This design was run with modified .lib files in place of the original ASAP7 PDK's. Gate delays, capacitances and power were changed (see the excerpt below), so these are not the results of the original ASAP7. The PDK's .lef, .gds and wire RC files are unchanged.

--- src/rtl/core_tlb_search_arbiter_pkg.sv ---
// rtl/core_tlb_search_arbiter_pkg.sv - shared translation types and search-arbiter FSM encoding
package core_tlb_search_arbiter_pkg;

    typedef struct packed {
        logic [9:0] asid;
    } csr_t;

    typedef struct packed {
        logic        found;
        logic [4:0]  index;
        logic [19:0] ppn;
        logic [1:0]  plv;
        logic [1:0]  mat;
        logic        d;
        logic        v;
    } tlb_s_resp_t;

    typedef logic [3:0] tsa_state_t;

    localparam tsa_state_t TSA_IDLE  = 4'b0001;
    localparam tsa_state_t TSA_ISSUE = 4'b0010;
    localparam tsa_state_t TSA_WAIT  = 4'b0100;
    localparam tsa_state_t TSA_RESP  = 4'b1000;

    localparam logic SIDE_D = 1'b0;
    localparam logic SIDE_I = 1'b1;

endpackage

--- src/rtl/core_rr_arb2.sv ---
// rtl/core_rr_arb2.sv - two-way round-robin arbiter, pointer moves past the winner on accept
module core_rr_arb2
    import core_tlb_search_arbiter_pkg::*;
(
    input  logic       clk,
    input  logic       rst_n,
    input  logic [1:0] req,
    input  logic       accept,
    output logic       gnt_valid,
    output logic       gnt_id
);

    logic ptr;

    always_comb begin
        gnt_valid = |req;
        if (req == 2'b11) gnt_id = ptr;
        else              gnt_id = req[1];
    end

    always_ff @(posedge clk or negedge rst_n) begin
        if (!rst_n)                  ptr <= SIDE_D;
        else if (accept && gnt_valid) ptr <= ~gnt_id;
    end

endmodule

--- src/rtl/core_tlb_search_arbiter.sv ---
// rtl/core_tlb_search_arbiter.sv - shares the TLB search port between data and instruction translators
module core_tlb_search_arbiter
    import core_tlb_search_arbiter_pkg::*;
#(
    parameter int SEARCH_LATENCY = 1,
    parameter bit ENABLE_IFETCH  = 1'b1
)(
    input  logic        clk,
    input  logic        rst_n,
    input  csr_t        csr_i,
    input  logic        flush_trans_i,
    input  logic        tlb_busy_i,
    input  logic        d_valid_i,
    input  logic [19:0] d_vppn_i,
    output logic        d_ready_o,
    output tlb_s_resp_t d_resp_o,
    input  logic        i_valid_i,
    input  logic [19:0] i_vppn_i,
    output logic        i_ready_o,
    output tlb_s_resp_t i_resp_o,
    output logic        s_valid_o,
    output logic [19:0] s_vppn_o,
    output logic [9:0]  s_asid_o,
    input  tlb_s_resp_t s_resp_i
);

    localparam logic [1:0] CNT_LOAD = 2'(SEARCH_LATENCY - 1);
    localparam logic       IF_EN    = (ENABLE_IFETCH != 1'b0);

    tsa_state_t  state, state_nxt;
    logic [1:0]  cnt;
    logic        gnt_side;
    logic [1:0]  req;
    logic        arb_valid, arb_id, grant, capture;
    tlb_s_resp_t d_resp_q, i_resp_q;

    assign req     = {i_valid_i & IF_EN, d_valid_i};
    assign grant   = (state == TSA_IDLE) && arb_valid && !tlb_busy_i && !flush_trans_i;
    assign capture = (state == TSA_WAIT) && !flush_trans_i && (cnt == 2'd0);

    core_rr_arb2 u_arb (
        .clk       (clk),
        .rst_n     (rst_n),
        .req       (req),
        .accept    (grant),
        .gnt_valid (arb_valid),
        .gnt_id    (arb_id)
    );

    always_ff @(posedge clk or negedge rst_n) begin
        if (!rst_n) state <= TSA_IDLE;
        else        state <= state_nxt;
    end

    always_comb begin
        state_nxt = state;
        case (state)
            TSA_IDLE:  if (grant) state_nxt = TSA_ISSUE;
            TSA_ISSUE: state_nxt = flush_trans_i ? TSA_IDLE : TSA_WAIT;
            TSA_WAIT: begin
                if (flush_trans_i)     state_nxt = TSA_IDLE;
                else if (cnt == 2'd0)  state_nxt = TSA_RESP;
            end
            TSA_RESP:  state_nxt = TSA_IDLE;
            default:   state_nxt = TSA_IDLE;
        endcase
    end

    // Requester inputs are latched at grant so later vppn/asid changes cannot disturb the search.
    always_ff @(posedge clk or negedge rst_n) begin
        if (!rst_n) begin
            cnt      <= 2'd0;
            gnt_side <= SIDE_D;
            s_vppn_o <= '0;
            s_asid_o <= '0;
            d_resp_q <= '0;
            i_resp_q <= '0;
        end else begin
            if (grant) begin
                gnt_side <= arb_id;
                s_vppn_o <= (arb_id == SIDE_I) ? i_vppn_i : d_vppn_i;
                s_asid_o <= csr_i.asid;
            end
            if (state == TSA_ISSUE)
                cnt <= CNT_LOAD;
            else if (state == TSA_WAIT && cnt != 2'd0)
                cnt <= cnt - 2'd1;
            if (capture) begin
                if (gnt_side == SIDE_I) i_resp_q <= s_resp_i;
                else                    d_resp_q <= s_resp_i;
            end
        end
    end

    always_comb begin
        s_valid_o = (state == TSA_ISSUE);
        d_ready_o = (state == TSA_RESP) && (gnt_side == SIDE_D) && d_valid_i && !flush_trans_i;
        i_ready_o = (state == TSA_RESP) && (gnt_side == SIDE_I) && i_valid_i && !flush_trans_i && IF_EN;
    end

    assign d_resp_o = d_resp_q;
    assign i_resp_o = IF_EN ? i_resp_q : '0;

endmodule
--- config.mk ---
export PLATFORM = asap7
export DESIGN_NAME = core_tlb_search_arbiter
export DESIGN_NICKNAME = d
export VERILOG_FILES = /design/src/rtl/core_tlb_search_arbiter_pkg.sv /design/src/rtl/core_rr_arb2.sv /design/src/rtl/core_tlb_search_arbiter.sv
export SDC_FILE = /design/constraint.sdc
export NUM_CORES = 1
export LEC_CHECK = 0
export ABC_AREA = 1
export BC_NLDM_LIB_FILES = /design/modified/asap7sc7p5t_AO_RVT_FF_nldm_211120.lib /design/modified/asap7sc7p5t_INVBUF_RVT_FF_nldm_220122.lib /design/modified/asap7sc7p5t_OA_RVT_FF_nldm_211120.lib /design/modified/asap7sc7p5t_SIMPLE_RVT_FF_nldm_211120.lib /design/modified/asap7sc7p5t_SEQ_RVT_FF_nldm_220123.lib
export BUFFER_PORTS_ARGS = -buffer_cell BUFx2_ASAP7_75t_R
export CAP_MARGIN = 20
export CORE_MARGIN = 0.75
export CORE_UTILIZATION = 49
export CORNER = BC
export CTS_BUF_LIST = BUFx4_ASAP7_75t_R BUFx8_ASAP7_75t_R
export CTS_CLUSTER_SIZE = 12
export DETAILED_ROUTE_END_ITERATION = 7
export GPL_TIMING_DRIVEN = 1
export PLACE_DENSITY_LB_ADDON = 0.2
export SYNTH_ARGS = -nofsm -noshare
export SYNTH_HDL_FRONTEND = slang
export SYNTH_HIERARCHICAL = 1
export SYNTH_MINIMUM_KEEP_SIZE = 0
export SYNTH_SLANG_ARGS = --single-unit
export TNS_END_PERCENT = 5
--- constraint.sdc ---
# times in ps, capacitances in fF
create_clock -name clk -period 180 [get_ports clk]
set_clock_uncertainty 15 [all_clocks]
set_input_delay 18 -clock clk [delete_from_list [all_inputs] [get_ports clk]]
set_output_delay 18 -clock clk [all_outputs]
set_load 5 [all_outputs]
--- asap7_excerpts/config.mk ---
# Excerpt of asap7/config.mk
# A value set with ?= is a default, which the design's own settings replace.
export DONT_USE_CELLS          = *x1p*_ASAP7* *xp*_ASAP7*
export DONT_USE_CELLS          += SDF* ICG*
export IO_PLACER_H             ?= M4
export IO_PLACER_V             ?= M5
export MIN_ROUTING_LAYER       ?= M2
export MIN_CLK_ROUTING_LAYER   ?= M4
export MAX_ROUTING_LAYER       ?= M7
--- asap7_excerpts/tech.lef ---
# Excerpt of asap7/lef/asap7_tech_1x_201209.lef
LAYER M1
  TYPE ROUTING ;
  DIRECTION VERTICAL ;
  PITCH 0.036 ;
  WIDTH 0.018 ;
END M1
LAYER M2
  TYPE ROUTING ;
  DIRECTION HORIZONTAL ;
  WIDTH 0.018 ;
  PITCH 0.045 0.036 ;
END M2
LAYER M3
  TYPE ROUTING ;
  DIRECTION VERTICAL ;
  PITCH 0.036 ;
  WIDTH 0.018 ;
END M3
LAYER M4
  TYPE ROUTING ;
  DIRECTION HORIZONTAL ;
  PITCH 0.048 ;
  WIDTH 0.024 ;
END M4
LAYER M5
  TYPE ROUTING ;
  DIRECTION VERTICAL ;
  PITCH 0.048 ;
  WIDTH 0.024 ;
END M5
LAYER M6
  TYPE ROUTING ;
  DIRECTION HORIZONTAL ;
  PITCH 0.064 ;
  WIDTH 0.032 ;
END M6
LAYER M7
  TYPE ROUTING ;
  DIRECTION VERTICAL ;
  PITCH 0.064 ;
  WIDTH 0.032 ;
  TYPE ROUTING ;
  DIRECTION VERTICAL ;
END M7
# Excerpt of asap7/lef/asap7sc7p5t_28_R_1x_220121a.lef
SITE asap7sc7p5t
  CLASS CORE ;
  SIZE 0.054 BY 0.270 ;
END asap7sc7p5t
--- asap7_excerpts/setRC.tcl ---
# Excerpt of asap7/setRC.tcl
# kohm/um and fF/um, for estimates until the routed wires are extracted.
set_layer_rc -layer M2 -resistance 4.62311E-02 -capacitance 1.84542E-01
set_layer_rc -layer M3 -resistance 3.63251E-02 -capacitance 1.53955E-01
set_layer_rc -layer M4 -resistance 2.03083E-02 -capacitance 1.89434E-01
set_layer_rc -layer M5 -resistance 1.93005E-02 -capacitance 1.71593E-01
set_layer_rc -layer M6 -resistance 1.18619E-02 -capacitance 1.76146E-01
set_layer_rc -layer M7 -resistance 1.25311E-02 -capacitance 1.47030E-01
set_wire_rc -signal -resistance 3.23151E-02 -capacitance 1.73323E-01
set_wire_rc -clock -resistance 5.13971E-02 -capacitance 1.44549E-01
--- asap7_excerpts/modified/cells.lib ---
/* Modified .lib (not the original ASAP7 values) */
/* Excerpt of the modified library that the flow read. It holds, for a selection of cell families,
   the type with the most total area after synthesis of the first run. It also covers part of the
   worst setup path after layout of the first run. Some of that path's arcs have their delay table,
   with only the index points near the path's slews and loads. Further tables are examples, with
   their first few index points only. All files have the units and conditions of the first. Other
   cells, attributes and tables are omitted. */
/* /design/modified/asap7sc7p5t_AO_RVT_FF_nldm_211120.lib (modified) */
library (asap7sc7p5t_AO_RVT_FF_nldm_211120) {
  delay_model : table_lookup;
  capacitive_load_unit (1,ff);
  leakage_power_unit : "1pW";
  time_unit : "1ps";
  voltage_unit : "1V";
  nom_voltage : 0.77;
  lu_table_template (delay_template_7x7_x1) {
    variable_1 : input_net_transition;
    variable_2 : total_output_net_capacitance;
  }
  power_lut_template (power_template_7x7_x1) {
    variable_1 : input_transition_time;
    variable_2 : total_output_net_capacitance;
  }
  cell (AOI21x1_ASAP7_75t_R) {
    area : 0.11664;
    leakage_power () {
      value : 65.442;
    }
    pin (Y) {
      direction : output;
      function : "(!A1 * !B) + (!A2 * !B)";
      max_capacitance : 23.04;
      timing () {
        related_pin : "A1";
        timing_sense : negative_unate;
        timing_type : combinational;
        cell_rise (delay_template_7x7_x1) {
          index_1 ("5, 10");
          index_2 ("0.36, 0.72, 1.44");
          values ( \
            "4.95356, 5.81363, 7.45236", \
            "5.73393, 6.69007, 8.35719" \
          );
        }
      }
      internal_power () {
        related_pin : "B";
        when : "(!A1 * !A2)";
        rise_power (power_template_7x7_x1) {
          index_1 ("5, 10");
          index_2 ("0.36, 0.72");
          values ( \
            "0.367024, 0.372428", \
            "0.360847, 0.363845" \
          );
        }
      }
    }
    pin (A1) {
      direction : input;
      capacitance : 0.855455;
    }
    pin (A2) {
      direction : input;
      capacitance : 0.751941;
    }
    pin (B) {
      direction : input;
      capacitance : 0.856718;
    }
  }
}
/* /design/modified/asap7sc7p5t_INVBUF_RVT_FF_nldm_220122.lib (modified) */
library (asap7sc7p5t_INVBUF_RVT_FF_nldm_211120) {
  lu_table_template (delay_template_7x7_x1) {
    variable_1 : input_net_transition;
    variable_2 : total_output_net_capacitance;
  }
  power_lut_template (power_template_7x7_x1) {
    variable_1 : input_transition_time;
    variable_2 : total_output_net_capacitance;
  }
  cell (BUFx6f_ASAP7_75t_R) {
    area : 0.1458;
    leakage_power () {
      value : 195.697;
    }
    pin (Y) {
      direction : output;
      function : "A";
      max_capacitance : 184.32;
      timing () {
        related_pin : "A";
        timing_sense : positive_unate;
        timing_type : combinational;
        cell_rise (delay_template_7x7_x1) {
          index_1 ("10, 20, 40");
          index_2 ("2.88, 5.76");
          values ( \
            "15.0511, 17.0455", \
            "18.0427, 20.0601", \
            "22.141, 24.215" \
          );
        }
      }
    }
    pin (A) {
      direction : input;
      capacitance : 0.91988;
    }
  }
  cell (INVx1_ASAP7_75t_R) {
    area : 0.04374;
    leakage_power () {
      value : 40.1179;
    }
    pin (Y) {
      direction : output;
      function : "!A";
      max_capacitance : 46.08;
      internal_power () {
        related_pin : "A";
        rise_power (power_template_7x7_x1) {
          index_1 ("5, 10, 20");
          index_2 ("0.72, 1.44");
          values ( \
            "0.134258, 0.138273", \
            "0.129267, 0.131684", \
            "0.131011, 0.131955" \
          );
        }
      }
    }
    pin (A) {
      direction : input;
      capacitance : 0.587996;
    }
  }
  cell (INVx2_ASAP7_75t_R) {
    area : 0.05832;
    pin (Y) {
      direction : output;
      function : "!A";
      max_capacitance : 92.16;
      timing () {
        related_pin : "A";
        timing_sense : negative_unate;
        timing_type : combinational;
        cell_fall (delay_template_7x7_x1) {
          index_1 ("10, 20, 40");
          index_2 ("1.44, 2.88");
          values ( \
            "7.48913, 10.3183", \
            "9.41731, 13.1932", \
            "11.8184, 16.9213" \
          );
        }
      }
    }
    pin (A) {
      direction : input;
      capacitance : 1.13559;
    }
  }
}
/* /design/modified/asap7sc7p5t_SIMPLE_RVT_FF_nldm_211120.lib (modified) */
library (asap7sc7p5t_SIMPLE_RVT_FF_nldm_250407) {
  lu_table_template (delay_template_7x7) {
    variable_1 : input_net_transition;
    variable_2 : total_output_net_capacitance;
  }
  cell (AND2x2_ASAP7_75t_R) {
    area : 0.08748;
    cell_leakage_power : 58.4893;
    leakage_power () {
      value : 58.4893;
    }
    pin (Y) {
      direction : output;
      function : "(A * B)";
      max_capacitance : 92.16;
    }
    pin (A) {
      direction : input;
      capacitance : 0.486353;
    }
    pin (B) {
      direction : input;
      capacitance : 0.496229;
    }
  }
  cell (AND4x1_ASAP7_75t_R) {
    area : 0.10206;
    pin (Y) {
      direction : output;
      function : "(A * B * C * D)";
      max_capacitance : 46.08;
      timing () {
        related_pin : "D";
        timing_sense : positive_unate;
        timing_type : combinational;
        cell_rise (delay_template_7x7) {
          index_1 ("10, 20, 40");
          index_2 ("0.72, 1.44, 2.88");
          values ( \
            "30.1071, 34.0299, 40.6069", \
            "31.5217, 35.4439, 42.0158", \
            "33.4748, 37.4941, 44.1743" \
          );
        }
      }
    }
    pin (A) {
      direction : input;
      capacitance : 0.565527;
    }
    pin (B) {
      direction : input;
      capacitance : 0.527919;
    }
    pin (C) {
      direction : input;
      capacitance : 0.526415;
    }
    pin (D) {
      direction : input;
      capacitance : 0.541848;
    }
  }
  cell (NAND2x1_ASAP7_75t_R) {
    area : 0.08748;
    cell_leakage_power : 50.3857;
    leakage_power () {
      value : 50.3857;
    }
    pin (Y) {
      direction : output;
      function : "(!A) + (!B)";
      max_capacitance : 46.08;
      timing () {
        related_pin : "A";
        timing_sense : negative_unate;
        timing_type : combinational;
        cell_rise (delay_template_7x7) {
          index_1 ("5, 10, 20");
          index_2 ("0.72, 1.44");
          values ( \
            "8.99573, 11.3184", \
            "10.897, 13.2335", \
            "14.2614, 17.0414" \
          );
        }
      }
    }
    pin (A) {
      direction : input;
      capacitance : 1.11135;
    }
    pin (B) {
      direction : input;
      capacitance : 1.11297;
    }
  }
  cell (NOR2x1_ASAP7_75t_R) {
    area : 0.08748;
    pin (Y) {
      direction : output;
      function : "(!A * !B)";
      max_capacitance : 46.08;
      timing () {
        related_pin : "B";
        timing_sense : negative_unate;
        timing_type : combinational;
        cell_rise (delay_template_7x7) {
          index_1 ("5, 10, 20");
          index_2 ("1.44, 2.88, 5.76");
          values ( \
            "10.316, 15.2361, 24.8933", \
            "12.2591, 17.2194, 26.9127", \
            "15.4733, 21.2789, 31.0203" \
          );
        }
      }
    }
    pin (A) {
      direction : input;
      capacitance : 0.904235;
    }
    pin (B) {
      direction : input;
      capacitance : 0.916478;
    }
  }
  cell (NOR2x2_ASAP7_75t_R) {
    area : 0.1458;
    cell_leakage_power : 68.8112;
    leakage_power () {
      value : 68.8112;
    }
    pin (Y) {
      direction : output;
      function : "(!A * !B)";
      max_capacitance : 92.16;
    }
    pin (A) {
      direction : input;
      capacitance : 1.7499;
    }
    pin (B) {
      direction : input;
      capacitance : 1.84806;
    }
  }
  cell (TIEHIx1_ASAP7_75t_R) {
    area : 0.04374;
    cell_leakage_power : 1.15889;
    leakage_power () {
      value : 1.15889;
    }
    pin (H) {
      direction : output;
      function : "1";
    }
  }
}
/* /design/modified/asap7sc7p5t_SEQ_RVT_FF_nldm_220123.lib (modified) */
library (asap7sc7p5t_SEQ_RVT_FF_nldm_220123) {
  lu_table_template (delay_template_7x7) {
    variable_1 : input_net_transition;
    variable_2 : total_output_net_capacitance;
  }
  power_lut_template (passive_power_template_7x1) {
    variable_1 : input_transition_time;
  }
  cell (DFFASRHQNx1_ASAP7_75t_R) {
    area : 0.37908;
    leakage_power () {
      value : 204.018;
    }
    pin (QN) {
      direction : output;
      function : "IQN";
      max_capacitance : 46.08;
      timing () {
        related_pin : "CLK";
        timing_sense : non_unate;
        timing_type : rising_edge;
        cell_rise (delay_template_7x7) {
          index_1 ("20, 40");
          index_2 ("2.88, 5.76");
          values ( \
            "37.9058, 45.1651", \
            "40.852, 48.1108" \
          );
        }
      }
    }
    pin (CLK) {
      direction : input;
      capacitance : 0.437742;
      internal_power () {
        when : "(!D * !RESETN * !SETN * !QN)";
        rise_power (passive_power_template_7x1) {
          index_1 ("5, 10, 20");
          values ( \
            "0.30105, 0.296694, 0.292475" \
          );
        }
      }
    }
    pin (D) {
      direction : input;
      capacitance : 0.542383;
    }
    pin (RESETN) {
      direction : input;
      capacitance : 0.698531;
    }
    pin (SETN) {
      direction : input;
      capacitance : 1.01308;
    }
    ff (IQN,IQNN) {
      clear : "!SETN";
      clocked_on : "CLK";
      next_state : "!D";
      preset : "!RESETN";
    }
  }
}
Results with the modified .lib:
# The excerpt's cells in the synthesized netlist of the first run
# cell count total_area_um2
set synth_cells_by_type {}
lappend synth_cells_by_type {DFFASRHQNx1 102 38.666}
lappend synth_cells_by_type {AOI21x1 213 24.844}
lappend synth_cells_by_type {INVx1 146 6.386}
lappend synth_cells_by_type {BUFx6f 17 2.479}
lappend synth_cells_by_type {AND2x2 21 1.837}
lappend synth_cells_by_type {NOR2x2 5 0.729}
lappend synth_cells_by_type {INVx2 8 0.467}
lappend synth_cells_by_type {NAND2x1 5 0.437}
lappend synth_cells_by_type {NOR2x1 5 0.437}
lappend synth_cells_by_type {AND4x1 2 0.204}
lappend synth_cells_by_type {TIEHIx1 2 0.087}
lappend synth_cells_by_type {{other types (13)} 36 3.616}
lappend synth_cells_by_type {total 562 80.190}

# Worst setup path after layout of the first run, arc by arc
# Extracted parasitics: loads include the wires, and delays are computed at the effective capacitance, not at the whole load.
dict set report layout_path_start {
  path_type {reg2out}
  launch_clk_at_ps 54.9
}
# cell arc edges wire_delay_in_ps input_slew_ps fanout load_fF cell_delay_ps t_out_ps
set layout_arcs {}
lappend layout_arcs {DFFASRHQNx1 {CLK -> QN} {rise -> rise} 0.0 22.6 3 4.45 41.8 96.6}
lappend layout_arcs {INVx2 {A -> Y} {rise -> fall} 0.9 29.1 2 1.60 10.9 108.5}
lappend layout_arcs {NOR2x1 {B -> Y} {fall -> rise} 0.1 13.6 2 1.52 13.7 122.3}
lappend layout_arcs {AND4x1 {D -> Y} {rise -> rise} 0.1 19.6 1 1.11 33.5 155.9}
lappend layout_arcs {BUFx6f {A -> Y} {rise -> rise} 0.1 17.5 1 5.71 18.8 174.9}
dict set report layout_path_end {
  arrival_time_ps 176.0
  required_time_ps 147.0
  path_slack_ps -29.0
}

Results with the modified .lib:
==> run_results.csv, run 1 <==
group,metric,value,unit
synthesis,yosys.area.top_type_share,48.2,%
routing,routed.top_layer,"M5",
placed_design,place_inst,928,
worst_setup_path,timing.critical_path.fanout_max,3,
floorplan,initial_utilization,49.6,%
worst_setup_path,crit_chain,"INVx2 -> NOR2x1 -> AND4x1 -> BUFx6f",
worst_setup_path,critical_path.reg2reg.endpoint,"d_resp_o[7]$_DFFE_PN0P_",
worst_setup_path,worst_path_largest_cell_delay,42,ps
worst_setup_path,r2r_setup_slack,-13,ps
final_layout,post_route_cells_drive_above_1_share,46.6,%
timing,crit_path_time_final,209,ps
timing,clock.fmax,4.79,GHz
worst_setup_path,r2r-start,"state[1]$_DFFE_PN0P_",
floorplan,die_area,204,µm²
final_layout,flow.area_growth_from_synthesis,49.9,%
synthesis,synth.area.top_cells,"DFFASRHQNx1_ASAP7_75t_R (48%), AOI21x1_ASAP7_75t_R (31%), INVx1_ASAP7_75t_R (8.0%)",
placed_design,numPortBuffers,184,
worst_setup_path,worst-path-buf-inv,2,
synthesis,ys.warnings.count,33,
placed_design,gp_congestion,0.571,
timing,hold_violations,0,
routing,dr_wl_m3,1090,µm
synthesis,synth_seq_cells,102,
grt,grt_pass1_vias,6811,
worst_setup_path,critical_path.endpoint,"i_ready_o",
timing,unrepaired_setup_endpoints_after_global_routing,"yes",
worst_setup_path,critical_path_class,"register to primary output",
timing,drv_slew,0,
synthesis,post_synth_num_cell_types,24,
worst_setup_path,ff2ff_path_depth,7,
floorplan,rows,47,
grt,grt_overflow_total,0,
grt,all_layer_gr_usage,11.6,%
worst_hold_path,worstHoldPathType,"input port to register",
timing,fin_ws,-29.0,ps
synthesis,biggest_area_consumer_among_synthesized_cells,"DFFASRHQNx1_ASAP7_75t_R",
synthesis,synthTopCellsByCount,"AOI21x1_ASAP7_75t_R (213), INVx1_ASAP7_75t_R (146), DFFASRHQNx1_ASAP7_75t_R (102)",
routing,number_of_routed_nets_with_antenna_violations,0,
grt,first_pass_grt_wire_length,3130,µm
flow_run,max-cap-violations,0,
power_and_ir_drop,max-vdd-ir-drop,7.48,mV
final_layout,final_net_count,1169,
routing,dr_total_vias,7000,
floorplan,die-height,14.3,µm
clocking,clock_sinks,102,
outcome,outcome,"finished, violations left",
final_layout,nFillCells,789,
synthesis,synthesis.area,80.2,µm²
routing,routed_wirelength,1980,µm
worst_setup_path,crit_start,"state[2]$_DFFE_PN0P_",
floorplan,die_w,14.3,µm
clocking,clockRootBuffer,"BUFx4_ASAP7_75t_R",
clocking,h_tree_depth,3,
worst_setup_path,critPathSlowestCell,"DFFASRHQNx1_ASAP7_75t_R",
outcome,failing_checks,"negative setup slack",
synthesis,synthMostInstantiatedCell,"AOI21x1_ASAP7_75t_R",
timing,report.final.setup_viol,89,
synthesis,ys.flop_type,"DFFASRHQNx1_ASAP7_75t_R",
placed_design,detailedPlacementHpwl,1300,µm
synthesis,synth.avg_cell_area,0.143,µm²
grt,pin_count_of_the_biggest_net_entering_global_routing,43,
worst_setup_path,cp_required,147,ps
routing,wire_length_per_cell_after_detailed_routing,1.68,µm
clocking,numCtsBuffers,9,
worst_setup_path,timing.critical_path.to_type,"primary output",
timing,fin_crit_sh,116,%
worst_setup_path,timing.critical_path.from_type,"register",
synthesis,gate_count_post_synth,562,
power_and_ir_drop,power_leakage,50.8,nW
clocking,clock_latency,55,ps
power_and_ir_drop,power_density,27500,mW/mm²
clocking,clock_path_buffers,2,
worst_hold_path,hp-start,"i_vppn_i[10]",
routing,drt-initial-drc-count,135,
synthesis,synth-async-reset-ratio,100,%
clocking,tritoncts,"done",
floorplan,boundaryPins,185,
routing,vias_per_cell,5.93,
worst_setup_path,path_depth,4,
routing,detailroute.wirelength.m4,182,µm
final_layout,n_antenna_cell,0,
floorplan,placeableCoreArea,162,µm²
worst_setup_path,worst_ep_arrival_time,176,ps
worst_setup_path,crit_family,"simple AND/OR/NAND/NOR gates",
placed_design,pre_cts_ws,2.41,ps
clocking,worst_setup_hold_path_clk_slew,24,ps
final_layout,final_cell_count_no_fill,1180,
routing,drc_errors,0,
routing,number_of_detailed_routing_iterations_run_before_antenna_repair,4,
routing,routed_m2_length,637,µm
timing,worst_pin_slew,79.6,ps
timing,max-slew-margin-rel,75.1,%
synthesis,synth-seq-area-share,48.2,%
[final cells by class]
type	instances	area, µm²	area share, %
sequential	102	38.7	32.2
timing repair buffer	446	34.8	29.0
multi-input combinational	265	30.9	25.7
inverter	155	6.95	5.79
tie	102	4.46	3.71
tap	94	2.74	2.28
clock buffer	13	1.40	1.16
clock inverter	3	0.233	0.194
[flip-flops by register name, summed over array words and instances, names as in the netlist]
name       flops
s_vppn_o      20
d_resp_o      32
cnt            2
gnt_side       1
u_arb/ptr      1
s_asid_o      10
state          4
i_resp_o      32
[metal layers]
| metal | vias up | global-route usage [%] |
|---|---|---|
| M6 | 0 | 0 |
| M3 | 463 | 25.7 |
| M2 | 3778 | 23.5 |
| M4 | 100 | 3.63 |
| M1 | 2659 | - |
| M5 | 0 | 3.55 |
| M7 | - | 0 |
[through the flow]
stage	cell area [µm²]	hold slack, ps	util [%]	setup TNS [ps]	power, mW
2_1_floorplan	84.7	-16.3	-	-2.17	2.46
5_1_grt	120	0.0194	74.3	-1169	3.43
6_report	120	1.91	74.3	-659	3.30
3_3_place_gp	99.8	16.2	61.7	0	2.80
4_1_cts	116	-31.0	71.8	-461	3.26
3_5_place_dp	99.8	17.1	61.7	0	2.83
[worst min-delay path: stages]
cell	delay (ps)
BUFx2_ASAP7_75t_R	12
BUFx2_ASAP7_75t_R	14
BUFx2_ASAP7_75t_R	15
AOI21x1_ASAP7_75t_R	6
BUFx2_ASAP7_75t_R	14
AOI21x1_ASAP7_75t_R	5
[how the worst min path moves through the flow]
stage / to / slack (ps) / cells after the start
2_1_floorplan: state[0]$_DFFE_PN1P_ / -16 / 0
3_3_place_gp: u_arb/ptr$_DFFE_PN0P_ / 16 / 1
3_5_place_dp: u_arb/ptr$_DFFE_PN0P_ / 17 / 1
4_1_cts: u_arb/ptr$_DFFE_PN0P_ / -31 / 4
5_1_grt: s_vppn_o[14]$_DFFE_PN0P_ / 0.02 / 6
6_report: s_vppn_o[10]$_DFFE_PN0P_ / 2 / 6
[power breakdown]
part | internal (mW) | switching [mW] | leakage (nW) | total, mW
combinational | 0.590 | 1.25 | 37.9 | 1.84
sequential | 1.00 | 0.0881 | 11.8 | 1.09
clock | 0.124 | 0.246 | 1.00 | 0.370
total | 1.72 | 1.58 | 50.8 | 3.30
[cell usage in the layout, fill, tap and decap left out, types with 3 or more instances in the layout]
cell type,instances
BUFx2_ASAP7_75t_R,402
NOR2x1_ASAP7_75t_R,4
BUFx12f_ASAP7_75t_R,4
INVx1_ASAP7_75t_R,145
INVx3_ASAP7_75t_R,3
DFFASRHQNx1_ASAP7_75t_R,102
NAND2x2_ASAP7_75t_R,3
BUFx6f_ASAP7_75t_R,13
BUFx3_ASAP7_75t_R,23
TIEHIx1_ASAP7_75t_R,102
AOI21x1_ASAP7_75t_R,213
BUFx4_ASAP7_75t_R,12
NAND2x1_ASAP7_75t_R,4
INVx2_ASAP7_75t_R,9
BUFx4f_ASAP7_75t_R,3
AND2x2_ASAP7_75t_R,20
NOR2x2_ASAP7_75t_R,6
[kinds of logic (layout without fill, tap and decap cells)]
| logic type | count (synthesis) | count (layout) | synth area share, % |
|---|---|---|---|
| compound gates | 219 | 219 | 31.9 |
| buf+inv | 193 | 617 | 13.7 |
| flops | 102 | 102 | 48.2 |
| simple gates | 46 | 46 | 6.07 |
| other cells | 2 | 102 | 0.109 |
[repair_timing]
item / in CTS / in global routing
gates resized for setup: 8 / 18
endpoints found under the hold margin: 137 / 24
cloned: 0 / 2
setup buffers: 6 / 7
setup endpoints to repair: 12 / 94
pin swaps: 4 / 9
hold buffers: 191 / 30
No activity file was read; power rests on OpenSTA's default activity.
==> run 2: changes to the inputs <==
Settings changed: ABC_AREA 1 to not set, CORE_UTILIZATION 49 to 40, PLACE_DENSITY_LB_ADDON 0.2 to 0.05.
Results with the modified .lib:
==> run_results.csv, run 2 <==
group,metric,value,unit
outcome,outcome,"finished, violations left",
outcome,failing_checks,"negative setup slack",
clocking,h_tree_depth,3,
grt,grt_overflow_total,0,
worst_setup_path,worst_ep_arrival_time,190,ps
clocking,clock_path_buffers,2,
synthesis,post_synth_num_cell_types,23,
timing,report.final.setup_viol,54,
synthesis,synth-async-reset-ratio,100,%
worst_setup_path,worst_path_largest_cell_delay,36,ps
final_layout,nFillCells,1001,
worst_setup_path,timing.critical_path.from_type,"register",
routing,detailroute.wirelength.m4,144,µm
floorplan,die-height,14.9,µm
clocking,clockRootBuffer,"BUFx4_ASAP7_75t_R",
routing,drc_errors,0,
floorplan,rows,49,
timing,crit_path_time_final,223,ps
synthesis,ys.warnings.count,33,
timing,clock.fmax,4.49,GHz
worst_setup_path,worst-path-buf-inv,2,
timing,unrepaired_setup_endpoints_after_global_routing,"yes",
routing,number_of_routed_nets_with_antenna_violations,0,
final_layout,flow.area_growth_from_synthesis,52.0,%
grt,first_pass_grt_wire_length,2840,µm
routing,vias_per_cell,5.79,
floorplan,placeableCoreArea,176,µm²
timing,fin_crit_sh,124,%
worst_setup_path,critical_path_class,"register to primary output",
clocking,clock_sinks,102,
synthesis,biggest_area_consumer_among_synthesized_cells,"DFFASRHQNx1_ASAP7_75t_R",
synthesis,yosys.area.top_type_share,53.9,%
routing,routed_wirelength,1730,µm
timing,max-slew-margin-rel,80.9,%
grt,pin_count_of_the_biggest_net_entering_global_routing,32,
floorplan,die_area,222,µm²
routing,wire_length_per_cell_after_detailed_routing,1.62,µm
floorplan,boundaryPins,185,
timing,hold_violations,0,
synthesis,synthTopCellsByCount,"INVx1_ASAP7_75t_R (104), DFFASRHQNx1_ASAP7_75t_R (102), AO21x1_ASAP7_75t_R (95)",
worst_setup_path,crit_family,"simple AND/OR/NAND/NOR gates",
placed_design,numPortBuffers,184,
synthesis,synth.area.top_cells,"DFFASRHQNx1_ASAP7_75t_R (54%), AO21x1_ASAP7_75t_R (12%), AOI21x1_ASAP7_75t_R (11%)",
grt,all_layer_gr_usage,9.72,%
final_layout,n_antenna_cell,0,
synthesis,gate_count_post_synth,502,
worst_setup_path,r2r_setup_slack,-25,ps
final_layout,layout.cells.most_common_list,"BUFx2_ASAP7_75t_R (335), INVx1_ASAP7_75t_R (102), DFFASRHQNx1_ASAP7_75t_R (102), TIEHIx1_ASAP7_75t_R (102), AO21x1_ASAP7_75t_R (95)",
timing,fin_ws,-42.8,ps
synthesis,synth_seq_cells,102,
floorplan,initial_utilization,40.6,%
routing,drt-initial-drc-count,85,
synthesis,synth-seq-area-share,53.9,%
routing,number_of_detailed_routing_iterations_run_before_antenna_repair,2,
power_and_ir_drop,finalPower,1.73,mW
clocking,tritoncts,"done",
synthesis,synth.avg_cell_area,0.143,µm²
routing,dr_total_vias,6183,
timing,worst_pin_slew,61.1,ps
clocking,worst_setup_hold_path_clk_slew,22,ps
clocking,numCtsBuffers,9,
worst_setup_path,timing.critical_path.fanout_max,3,
routing,dr_wl_m3,886,µm
synthesis,ys.flop_type,"DFFASRHQNx1_ASAP7_75t_R",
grt,grt_pass1_vias,6300,
final_layout,post_route_cells_drive_above_1_share,50.3,%
worst_setup_path,critPathSlowestCell,"AND5x2_ASAP7_75t_R",
flow_run,max-cap-violations,0,
clocking,clock_latency,54,ps
power_and_ir_drop,power_density,15900,mW/mm²
timing,drv_slew,0,
timing,setup_total_negative_slack,-796,ps
worst_setup_path,cp_required,147,ps
worst_setup_path,timing.critical_path.to_type,"primary output",
synthesis,synthMostInstantiatedCell,"INVx1_ASAP7_75t_R",
worst_setup_path,crit_chain,"BUFx6f -> AND5x2 -> AND3x1 -> BUFx3",
power_and_ir_drop,max-vdd-ir-drop,4.23,mV
synthesis,synthesis.area,71.7,µm²
power_and_ir_drop,power_leakage,58.6,nW
timing,final.hold.worst_slack,3.04,ps
final_layout,most_frequent_standard_cell_in_the_layout_excluding_fill_and_tap_cells,"BUFx2_ASAP7_75t_R",
floorplan,die_w,14.9,µm
routing,routed_m2_length,635,µm
final_layout,final_net_count,1054,
placed_design,gp_congestion,0.565,
placed_design,detailedPlacementHpwl,1240,µm
routing,routed.top_layer,"M5",
worst_hold_path,worstHoldPathType,"input port to register",
[run 2: kinds of logic after synthesis]
logic type / count (synthesis) / synth area share [%]
buf+inv: 142 / 11.0
flops: 102 / 53.9
simple gates: 70 / 8.83
other cells: 2 / 0.122
compound gates: 186 / 26.1
[run 2: layout make-up]
type                            count  area [µm²]  area share (%)
Multi-Input combinational cell    256        25.4            23.3
Tie cell                          102        4.46            4.09
Timing Repair Buffer              390        31.5            28.9
Inverter                          105        4.69            4.31
Sequential cell                   102        38.7            35.5
Clock buffer                       12        1.30            1.19
Clock inverter                      2       0.117           0.107
Tap cell                           98        2.86            2.62
[run 2: final timing paths]
path | from | to | depth (start not counted)
max in group asynchronous | rst_n | i_resp_o[17]$_DFFE_PN0P_ | 5
setup reg to reg | state[2]$_DFFE_PN0P_ | u_arb/ptr$_DFFE_PN0P_ | 7
hold / removal | csr_i[8] | s_asid_o[8]$_DFFE_PN0P_ | 5
min in group asynchronous | rst_n | state[0]$_DFFE_PN1P_ | 5
hold reg to reg | i_resp_o[14]$_DFFE_PN0P_ | i_resp_o[14]$_DFFE_PN0P_ | 2
setup / recovery | state[1]$_DFFE_PN0P_ | d_ready_o | 4
[run 2: power breakdown]
part	leakage (nW)	switching [mW]	total, mW	internal, mW
clock network	0.822	0.234	0.344	0.111
registers	13.7	0.0324	0.797	0.765
logic	44.1	0.347	0.594	0.246
total	58.6	0.613	1.73	1.12
[run 2: per-layer routing]
metal  up-vias  GRT usage, %
M3         345          20.9
M5           0          3.21
M4          97          2.99
M7           -             0
M1        2397             -
M6           0             0
M2        3344          20.2
[run 2: metrics by stage]
| stage | cells | util (%) | area (µm²) | setup WS [ps] |
|---|---|---|---|---|
| 6_report | 1067 | 61.7 | 109 | -42.8 |
| 5_1_grt | 1067 | 61.7 | 109 | -46.9 |
| 4_1_cts | 1063 | 61.2 | 108 | -44.9 |
| 3_5_place_dp | 888 | 53.0 | 93.5 | -20.5 |
| 3_3_place_gp | 888 | 53.0 | 93.5 | -17.4 |
| 2_1_floorplan | 602 | - | 76.2 | -33.7 |
[run 2: repair_timing]
item,in CTS,in global routing
pin swaps,12,13
hold buffers,154,0
setup buffers,3,4
setup endpoints to repair,90,98
gates cloned,4,0
gates resized for setup,22,14
hold endpoints to repair,122,0
[run 2: worst min-delay path, stage by stage]
cell,delay (ps)
BUFx2_ASAP7_75t_R,12
BUFx2_ASAP7_75t_R,14
BUFx2_ASAP7_75t_R,14
BUFx2_ASAP7_75t_R,14
AO21x1_ASAP7_75t_R,11
